$ cat src/rtl/axis_averager_pkg.sv
// Shared types and width helpers for the AXI-stream block averager.
// The accumulator width formula lives here so every file sizes it the same way.
package axis_averager_pkg;

    typedef enum logic {
        ST_ACCUMULATE = 1'b0,
        ST_HOLD       = 1'b1
    } avg_state_e;

    typedef enum logic [1:0] {
        ACC_KEEP = 2'd0,
        ACC_ADD  = 2'd1,
        ACC_ZERO = 2'd2
    } acc_op_e;

    // Wide enough to hold the sum of n_samples full-scale samples without overflow.
    function automatic int acc_width(input int data_width, input int n_samples);
        return data_width + $clog2(n_samples);
    endfunction

endpackage

$ cat src/rtl/axis_block_averager_accumulator.sv
// Window accumulator with arithmetic-shift result path.
// The result port presents the average of the window including the current sample.
module averager_accumulator
    import axis_averager_pkg::*;
#(
    parameter int DATA_WIDTH   = 32,
    parameter int N_SAMPLES    = 8,
    parameter int OUTPUT_SHIFT = $clog2(N_SAMPLES)
) (
    input  logic                  clock,
    input  logic                  reset,
    input  acc_op_e               acc_op,
    input  logic [DATA_WIDTH-1:0] sample,
    output logic [DATA_WIDTH-1:0] result
);

    localparam int ACC_WIDTH = acc_width(DATA_WIDTH, N_SAMPLES);

    logic signed [ACC_WIDTH-1:0] acc_r;
    logic signed [ACC_WIDTH-1:0] sample_ext_s;
    logic signed [ACC_WIDTH-1:0] sum_s;

    // Sign-extend the sample, add it, and floor-divide via arithmetic shift.
    always_comb begin
        sample_ext_s = ACC_WIDTH'($signed(sample));
        sum_s        = acc_r + sample_ext_s;
        result       = DATA_WIDTH'(sum_s >>> OUTPUT_SHIFT);
    end

    // Accumulator register, driven by the operation chosen in the control FSM.
    always_ff @(posedge clock or negedge reset) begin
        if (!reset) begin
            acc_r <= {ACC_WIDTH{1'b0}};
        end else begin
            case (acc_op)
                ACC_ADD:  acc_r <= sum_s;
                ACC_ZERO: acc_r <= {ACC_WIDTH{1'b0}};
                default:  acc_r <= acc_r;
            endcase
        end
    end

endmodule

$ cat src/rtl/axis_block_averager.sv
// AXI-stream block averager: averages every N_SAMPLES accepted samples into one output.
// Control FSM and handshake live here; the arithmetic is in averager_accumulator.
module axis_block_averager
    import axis_averager_pkg::*;
#(
    parameter int DATA_WIDTH   = 32,
    parameter int N_SAMPLES    = 8,
    parameter int OUTPUT_SHIFT = $clog2(N_SAMPLES)
) (
    input  logic                         clock,
    input  logic                         reset,
    input  logic                         clear,
    input  logic                         data_in_valid,
    input  logic [DATA_WIDTH-1:0]        data_in_data,
    output logic                         data_in_ready,
    output logic                         data_out_valid,
    output logic [DATA_WIDTH-1:0]        data_out_data,
    input  logic                         data_out_ready,
    output logic [$clog2(N_SAMPLES):0]   window_count
);

    localparam int CNT_WIDTH = $clog2(N_SAMPLES) + 1;
    localparam logic [CNT_WIDTH-1:0] LAST_COUNT = CNT_WIDTH'(N_SAMPLES - 1);

    avg_state_e            state_r;
    avg_state_e            state_n_s;
    logic [CNT_WIDTH-1:0]  count_r;
    logic [CNT_WIDTH-1:0]  count_n_s;
    logic                  out_valid_r;
    logic                  valid_n_s;
    logic [DATA_WIDTH-1:0] out_data_r;
    logic [DATA_WIDTH-1:0] result_s;
    logic                  in_ready_s;
    logic                  accept_s;
    logic                  load_result_s;
    acc_op_e               acc_op_s;

    averager_accumulator #(
        .DATA_WIDTH   (DATA_WIDTH),
        .N_SAMPLES    (N_SAMPLES),
        .OUTPUT_SHIFT (OUTPUT_SHIFT)
    ) u_accumulator (
        .clock  (clock),
        .reset  (reset),
        .acc_op (acc_op_s),
        .sample (data_in_data),
        .result (result_s)
    );

    // Handshake: input is blocked only while a result is waiting on a stalled sink.
    always_comb begin
        in_ready_s = !(out_valid_r && !data_out_ready);
        accept_s   = data_in_valid && in_ready_s;
    end

    // Next-state logic. Completing a window zeroes acc and count, so an accepted
    // sample in HOLD naturally opens the next window (or closes it when N is 1).
    always_comb begin
        state_n_s     = state_r;
        count_n_s     = count_r;
        valid_n_s     = out_valid_r;
        load_result_s = 1'b0;
        acc_op_s      = ACC_KEEP;
        if (clear) begin
            state_n_s = ST_ACCUMULATE;
            count_n_s = {CNT_WIDTH{1'b0}};
            valid_n_s = 1'b0;
            acc_op_s  = ACC_ZERO;
        end else if (accept_s) begin
            if (count_r == LAST_COUNT) begin
                state_n_s     = ST_HOLD;
                count_n_s     = {CNT_WIDTH{1'b0}};
                valid_n_s     = 1'b1;
                load_result_s = 1'b1;
                acc_op_s      = ACC_ZERO;
            end else begin
                state_n_s = ST_ACCUMULATE;
                count_n_s = count_r + CNT_WIDTH'(1);
                valid_n_s = 1'b0;
                acc_op_s  = ACC_ADD;
            end
        end else begin
            case (state_r)
                ST_ACCUMULATE: begin
                    state_n_s = ST_ACCUMULATE;
                end
                ST_HOLD: begin
                    if (data_out_ready) begin
                        state_n_s = ST_ACCUMULATE;
                        valid_n_s = 1'b0;
                    end else begin
                        state_n_s = ST_HOLD;
                    end
                end
                default: begin
                    state_n_s = ST_ACCUMULATE;
                    count_n_s = {CNT_WIDTH{1'b0}};
                    valid_n_s = 1'b0;
                    acc_op_s  = ACC_ZERO;
                end
            endcase
        end
    end

    // State, count and output registers.
    always_ff @(posedge clock or negedge reset) begin
        if (!reset) begin
            state_r     <= ST_ACCUMULATE;
            count_r     <= {CNT_WIDTH{1'b0}};
            out_valid_r <= 1'b0;
            out_data_r  <= {DATA_WIDTH{1'b0}};
        end else begin
            state_r     <= state_n_s;
            count_r     <= count_n_s;
            out_valid_r <= valid_n_s;
            if (load_result_s) begin
                out_data_r <= result_s;
            end else begin
                out_data_r <= out_data_r;
            end
        end
    end

    assign data_in_ready  = in_ready_s;
    assign data_out_valid = out_valid_r;
    assign data_out_data  = out_data_r;
    assign window_count   = count_r;

endmodule

$ cat config.mk
export PLATFORM = asap7
export DESIGN_NAME = axis_block_averager
export DESIGN_NICKNAME = d
export VERILOG_FILES = /design/src/rtl/axis_averager_pkg.sv /design/src/rtl/axis_block_averager_accumulator.sv /design/src/rtl/axis_block_averager.sv
export SDC_FILE = /design/constraint.sdc
export NUM_CORES = 1
export LEC_CHECK = 0
export ABC_CLOCK_PERIOD_IN_PS = 630
export BUFFER_PORTS_ARGS = -buffer_cell BUFx3_ASAP7_75t_R
export CORE_ASPECT_RATIO = 0.6
export CORE_MARGIN = 1
export CORE_UTILIZATION = 55
export CORNER = BC
export DETAILED_ROUTE_END_ITERATION = 6
export MAX_ROUTING_LAYER = M5
export PLACE_DENSITY = 0.77
export SETUP_SLACK_MARGIN = 40.0
export SLEW_MARGIN = 10
export SYNTH_ARGS = -nofsm -noshare
export SYNTH_HDL_FRONTEND = slang
export SYNTH_SLANG_ARGS = --single-unit
$ cat constraint.sdc
# times in ps, capacitances in fF
create_clock -name clock -period 630 [get_ports clock]
set_input_delay 157.5 -clock clock [delete_from_list [all_inputs] [get_ports clock]]
set_output_delay 157.5 -clock clock [all_outputs]
set_load 1 [all_outputs]
[After elaboration in Yosys (flattened, before gate mapping)]
Index checks and enable logic that the tools add are counted.
Storage, ports and cells
  logic and storage cells: 38
  input port bits: 37
  bits in registers: 73
  output and inout port bits: 38
Cells by class
  bitwise logic cells: 1
  equal/unequal tests: 3
  mux-type cells: 18
  reductions and logical operators: 9
  add/subtract/negate cells: 2
Operators by type and width (count)
  $pmux W35 S2: 1
  $add A35 B32 Y35: 1
  $mux W4: 3
  $mux W1: 10
  $mux W2: 3
  $reduce_bool A3 Y1: 2
  $add A4 B1 Y4 const B: 1
  $eq A4 B3 Y1 const B: 1
  $reduce_bool A2 Y1: 2
  $eq A2 B1 Y1 const B: 1
  $eq A2 B2 Y1 const B: 1
  $logic_and A1 B1 Y1: 2
  $logic_not A1 Y1: 2
  $pmux W1 S2: 1
  $reduce_and A2 Y1: 1
  $not A1 Y1: 1

[Longest topological paths before layout]
Gate-level depths: netlist of run 1.
  depth after elaboration: 8
  mapped depth: 12
  gate-level depth less buffers: 12

[Hierarchy]
A second synthesis of run 1 with hierarchy kept.
Unflattened totals
  cells, all modules: 672
  area total of the unflattened synthesis: 88.632 um2
By module, submodules not included
  averager_accumulator: area each 62.898 um2, sequential area each 13.268 um2, instances 1, cells each 500
  axis_block_averager: area each 25.734 um2, sequential area each 14.405 um2, instances 1, cells each 172

[Least setup slack after synthesis of run 1]
Ideal clock, no wire load.
  path type: input-to-reg
  start point: input data_in_data[0]
  end point: register u_accumulator.acc_r[30]
  data arrival time: 374.8 ps
  stages: 11
  slack: 239.7 ps
  required time: 614.6 ps
  buffers on the path: 0
  library setup time: 15.4 ps
  cell sequence: AND2x2 FAx1 INVx1 MAJx2 MAJx2 AO32x1 AO211x2 AO21x1 AO21x1 XNOR2x2 OAI22x1
Between the ends
  cells in the longest elaborated chain, start to end: 2
RTL lines
  from (decl): line axis_block_averager.sv:14  | input logic [DATA_WIDTH-1:0] data_in_data,
  $add A35 B32 Y35: line axis_block_averager_accumulator.sv:26  | sum_s = acc_r + sample_ext_s;
  $pmux W35 S2: line axis_block_averager_accumulator.sv:35  | case (acc_op)
  to (signal assigned): line axis_block_averager_accumulator.sv:36  | ACC_ADD: acc_r <= sum_s;
  to (signal assigned): line axis_block_averager_accumulator.sv:37  | ACC_ZERO: acc_r <= {ACC_WIDTH{1'b0}};
  to (signal assigned): line axis_block_averager_accumulator.sv:38  | default: acc_r <= acc_r;
  to (decl): line axis_block_averager_accumulator.sv:19  | logic signed [ACC_WIDTH-1:0] acc_r;
No other way between the ends.
A chain may end at the register's enable or synchronous reset.

[Worst setup path in the final report of run 1]
  start point: input data_out_ready
  end point: register u_accumulator.acc_r[29]
Between the ends
  cells in the longest elaborated chain, start to end: 8
  elaborated cells on any way between the ends: 10
  those cells by class: 2 x eq/ne; 3 x mux; 5 x reduce/logical
RTL lines
  from (decl): line axis_block_averager.sv:18  | input logic data_out_ready,
  $logic_not A1 Y1 *: line axis_block_averager.sv:52  | in_ready_s = !(out_valid_r && !data_out_ready);
  $logic_and A1 B1 Y1 *: line axis_block_averager.sv:52
  $logic_not A1 Y1 *: line axis_block_averager.sv:52
  $logic_and A1 B1 Y1 *: line axis_block_averager.sv:53  | accept_s = data_in_valid && in_ready_s;
  $mux W2 *: line axis_block_averager.sv:69  | end else if (accept_s) begin
  $mux W2 *: line axis_block_averager.sv:64  | if (clear) begin
  $eq A2 B2 Y1 or $eq A2 B1 Y1 (tied branches): line axis_block_averager_accumulator.sv:35
  $pmux W35 S2 or $reduce_bool A2 Y1 (tied branches)
Mark *: on every way between the ends. The rest lies on a longest branch, timed or not.

==> metrics, run 1 <==
outcome completed; CTS H-tree depth 3; PwrDens 6470 mW/mm^2; cts repair resizes 0; Reg clk slew, reported paths 19 ps; TritonRoute pass-1 iters 5; r2r startpoint data_out_valid; NumNets Final 880; Final Hold Viols 0; Post-Syn Area 92.2 um^2; Crit path required time 674 ps; post-synthesis adder-cell area fraction 2.35%; Fmax 2570 MHz; # fillers 849; dpl ws 194 ps; Clock Skew 4.33 ps; Tot GR Track Use 14.9%; post-synthesis average cell area 0.131 um^2; Lkg Pwr 65.2 nW; global-route wire length before repair 3310 um; peak supply drop 0.00202 V; clk buf depth 2; Hold Buf Count CTS 0; register area 27.7 um^2; Synth Instances 703; DRC 0; relative slew slack 38.3%; die width 18.7 um; simple-gate share of the synthesized area 23.2%; worst slew pin tran 197 ps; latest clock arrival within the worst-skew pair 49 ps; largest family of logic cells by synthesized area compound AO/OA/AOI/OAI gates; Final min period 390 ps; remaining antenna violation count 0; Multi-input gate area 58.6 um^2; Root Buffer Master BUFx4; core area 162 um^2; Max Cap Viol 0; Seq/Total Area, Yosys 30.0%; proportion of layout cells with a drive suffix above 1 37.1%; Die Ht 12.0 um; Setup crit start data_out_ready; CTS tree done; final worst setup slack 240 ps; total clock sinks 73; IO Port Bufs 74; Final setup viols 0; CP Max Fanout 22; RSZ-0062 raised after global routing false; Yosys top cell area share 30.0%; Worst Setup Start Kind input pin; largest net degree at the start of global routing 74; die area 225 um^2; Crit Path Category input pin to register; Starting DRT DRC Count 248; Starting Density 56.9%; ANT cells 0; gp weighted congestion 0.663; DP HPWL 1630 um; setup TNS 0 ps; worst hold start u_accumulator.acc_r[7]; gr ovfl total 0; Final Slew Violations 0; Post-CTS Setup Bufs 0; final period utilization 61.8%; routed vias 7243; Via density 7.88; Yosys reg bits 73; Compound-Gate Fraction of Synth Area 25.5%; synth top area cells DFFASRHQNx1 30%, XNOR2x2 10%, AO21x1 5.4%; TritonCTS Buffers 9; XOR/XNOR Fraction of Synth Area 12.4%; Worst EP arrival 433 ps; Netlist cell types 50; vias in the first global route 6444; Synth-to-Final Area Change 13.1%; final wirelength 2110 um; CP Capture Type register; HP Class register to register; Syn. warnings 1; # IOs 75; routed len/inst 2.30 um; std cell rows 36; cell taking the most area after synthesis DFFASRHQNx1
-- cell type report --
class	count	share of cell area, %
Inverter	100	4.22
Timing Repair Buffer	76	6.37
Sequential cell	73	26.5
Clock buffer	11	1.27
Tap cell	72	2.01
Clock inverter	5	0.419
Tie cell	73	3.06
Multi-Input combinational cell	509	56.1
-- stage by stage --
step	cells	cell area (um^2)	hold slack, ps	utilization [%]	power, mW
final	919	104	43.4	64.3	0.675
after global placement	903	103	42.6	63.3	0.543
after CTS	919	104	43.8	64.3	0.673
after detailed placement	903	103	43.7	63.3	0.547
after floorplan	775	95.4	41.2	-	0.495
after global routing	919	104	44.8	64.3	0.695
-- per-layer routing --
layer	part of all wire (%)	up-vias	routed length (um)	global-route usage, %
M1	-	2620	-	-
M2	40	3980	855	30.3
M3	42	584	880	19.4
M4	16	59	334	4.79
M5	2.1	0	44	2.08
M6	0	0	0	-
M7	0	-	0	-
-- layout by cell type, fill, tap and decap left out, drive strengths merged, types with 12 or more instances in the layout --
| cell | instances |
|---|---|
| AND4 | 12 |
| MAJ | 15 |
| OA211 | 17 |
| AO221 | 12 |
| AND2 | 53 |
| NOR2 | 34 |
| BUF | 87 |
| DFFASRHQN | 73 |
| NAND2 | 33 |
| OR3 | 21 |
| TIEHI | 73 |
| XNOR2 | 62 |
| OA21 | 25 |
| OAI21 | 14 |
| AO21 | 58 |
| OAI22 | 17 |
| INV | 105 |
| AND3 | 37 |
| OR2 | 19 |
-- worst paths after layout --
check / endpoint / cells past startpoint / slack [ps]
worst max-delay path: u_accumulator.acc_r[29] / 9 / 240
worst min-delay path: u_accumulator.acc_r[7] / 1 / 43
worst max register to register: u_accumulator.acc_r[29] / 8 / 308
worst min register to register: u_accumulator.acc_r[7] / 1 / 43
max in group asynchronous: u_accumulator.acc_r[17] / 1 / 446
min in group asynchronous: state_r / 1 / 130
-- registers in the layout, summed over array words and instances, names as in the netlist --
signal / flops
data_out_data: 32
u_accumulator.acc_r: 35
data_out_valid: 1
state_r: 1
window_count: 4
-- worst max-delay path, stage by stage --
cell     delay [ps]
BUFx3            12
OA21x2           28
AND4x1           32
NAND2x1          14
AND2x2           21
NAND2x1          75
BUFx3            46
OA222x2          33
NAND2x1           6
-- report_power, final --
group	switching (mW)	internal [mW]	leakage, nW
sequential	0.0231	0.147	8.00
combinational	0.194	0.183	55.8
clock	0.0703	0.0569	1.39
total	0.287	0.388	65.2
-- synth_stat cells (all sizes together) --
cell type and instances:
TIEHI 1, DFFASRHQN 73, OAI22 17, BUF 20, OR4 3, AND4 12, XOR2 9, MAJ 15
OAI21 14, AND5 1, XNOR2 62, AOI211 3, AO211 3, AND3 37, AO22 11, OA222 2
NOR3 5, OA22 1, OA33 2, OA221 2, OA211 17, INV 100, AOI22 4, NAND3 9
AO31 2, AO32 6, OA31 4, OR2 19, AO221 12, FA 1, AOI221 1, NAND2 33
OA21 25, AO21 58, AOI21 11, OR3 21, AND2 53, NOR2 34
-- cells by family after synthesis --
kind of cell,count (synthesis)
and+or+nand+nor,227
AOI/OAI and AO/OA,195
buffers and inverters,120
DFF,73
xor gates and xnor gates,71
adders and majority gates,16
other,1
No activity file was read; power rests on OpenSTA's default activity.
==> inputs of run 2 (changes only) <==
- ABC_CLOCK_PERIOD_IN_PS: 630 -> 410
- clock period: 630 -> 410 ps (I/O delays scaled with it)
==> run 2 against run 1 <==
- flip-flop and latch count unchanged
- register-to-register slack got worse by 210 ps
- clock skew decreased by 0.86 ps
- largest power group unchanged
==> metrics, run 2 (synthesized netlist as in run 1, its figures left out) <==
NumNets Final 884; Reg clk slew, reported paths 20 ps; ANT cells 0; RSZ-0062 raised after global routing false; worst slew pin tran 209 ps; Hold Buf Count CTS 0; Crit Path Category input pin to register; Die Ht 12.0 um; PwrDens 9970 mW/mm^2; CP Capture Type register; routed len/inst 2.37 um; final wirelength 2180 um; routed vias 7314; HP Class register to register; vias in the first global route 6543; CP Max Fanout 6; CTS H-tree depth 3; TritonRoute pass-1 iters 4; remaining antenna violation count 0; crit-path cells BUFx3 -> AND2x2 -> FAx1 -> INVx1 -> MAJx2 -> MAJx2 -> AO32x1 -> AO211x2 -> AO21x1 -> AO21x1 -> XNOR2x2 -> OAI22x1; Final min period 320 ps; total clock sinks 73; Tot GR Track Use 15.4%; DRC 0; largest net degree at the start of global routing 74; clk buf depth 2; Starting Density 56.9%; dpl ws 42.1 ps; gp weighted congestion 0.685; peak supply drop 0.00371 V; slowest stage delay, CP 31 ps; Final Hold Viols 0; std cell rows 36; CTS tree done; Worst EP arrival 354 ps; proportion of layout cells with a drive suffix above 1 37.4%; worst reg-to-reg setup slack 94 ps; Lkg Pwr 65.8 nW; final period utilization 78.0%; Crit-path slowest cell AO21x1; setup TNS 0 ps; IO Port Bufs 74; gr ovfl total 0; register area 27.7 um^2; # IOs 75; relative slew slack 34.6%; Synth-to-Final Area Change 13.6%; outcome completed; Final Slew Violations 0; final worst setup slack 90.2 ps; global-route wire length before repair 3390 um; Fmax 3130 MHz; Biggest register u_accumulator.acc_r; max reg flops 35; Via density 7.92; Starting DRT DRC Count 250; Post-CTS Setup Bufs 0; Crit path required time 444 ps; Root Buffer Master BUFx4; Max Cap Viol 0; Final setup viols 0; latest clock arrival within the worst-skew pair 49 ps; Worst Setup Start Kind input pin; commonest non-fill, non-tap cell in the layout INVx1; die area 225 um^2; DP HPWL 1670 um; # fillers 864; commonest cells after routing, fill and taps aside 98 x INVx1, 78 x BUFx3, 73 x DFFASRHQNx1, 73 x TIEHIx1, 58 x XNOR2x2; die width 18.7 um; cts repair resizes 0; TritonCTS Buffers 9; Multi-input gate area 58.6 um^2; core area 162 um^2; Clock Skew 3.47 ps
[run 2: where the power goes]
group | internal (mW) | leakage [nW] | switching [mW]
Combinational | 0.282 | 56.3 | 0.301
Sequential | 0.226 | 8.00 | 0.0357
Clock | 0.0880 | 1.41 | 0.112
[run 2: worst max-delay path: cells and delay by family]
| kind | cells | cell delay, ps |
|---|---|---|
| AND/OR/NAND/NOR | 1 | 15 |
| AO/OA/AOI/OAI | 5 | 117 |
| XOR/XNOR | 1 | 22 |
| adder cells (fa/ha/maj) | 3 | 69 |
| buffers and inverters | 2 | 24 |
[run 2: stage by stage]
stage | hold WS, ps | std cells | util [%] | area [um^2] | total power, mW
after floorplan | 41.2 | 775 | - | 95.4 | 0.761
after global placement | 42.4 | 907 | 63.5 | 103 | 0.836
after global routing | 45.0 | 923 | 64.6 | 105 | 1.08
after CTS | 43.7 | 923 | 64.6 | 105 | 1.04
final | 43.5 | 923 | 64.6 | 105 | 1.04
after detailed placement | 43.6 | 907 | 63.5 | 103 | 0.842
[run 2: area by class of cell]
type                            count  area share (%)
Multi-Input combinational cell    509            55.9
Sequential cell                    73            26.4
Timing Repair Buffer               80            6.79
Inverter                          100            4.20
Tie cell                           73            3.05
Tap cell                           72            2.00
Clock buffer                       11            1.27
Clock inverter                      5           0.431
[run 2: routing by layer]
metal	wire length, um	up-vias	part of all wire (%)	track usage (%)
M7	0	-	0	-
M2	852	4017	39	31.5
M5	43	0	2.0	1.90
M3	940	608	43	20.6
M4	348	60	16	4.21
M6	0	0	0	-
M1	-	2629	-	-
[run 2: worst paths after layout]
check,cells after the start,start,end
setup / recovery,12,data_in_data[0],u_accumulator.acc_r[30]
hold / removal,1,u_accumulator.acc_r[3],u_accumulator.acc_r[3]
setup reg to reg,12,u_accumulator.acc_r[0],u_accumulator.acc_r[30]
hold reg to reg,1,u_accumulator.acc_r[3],u_accumulator.acc_r[3]
max in group asynchronous,1,reset,data_out_data[9]
min in group asynchronous,1,reset,state_r
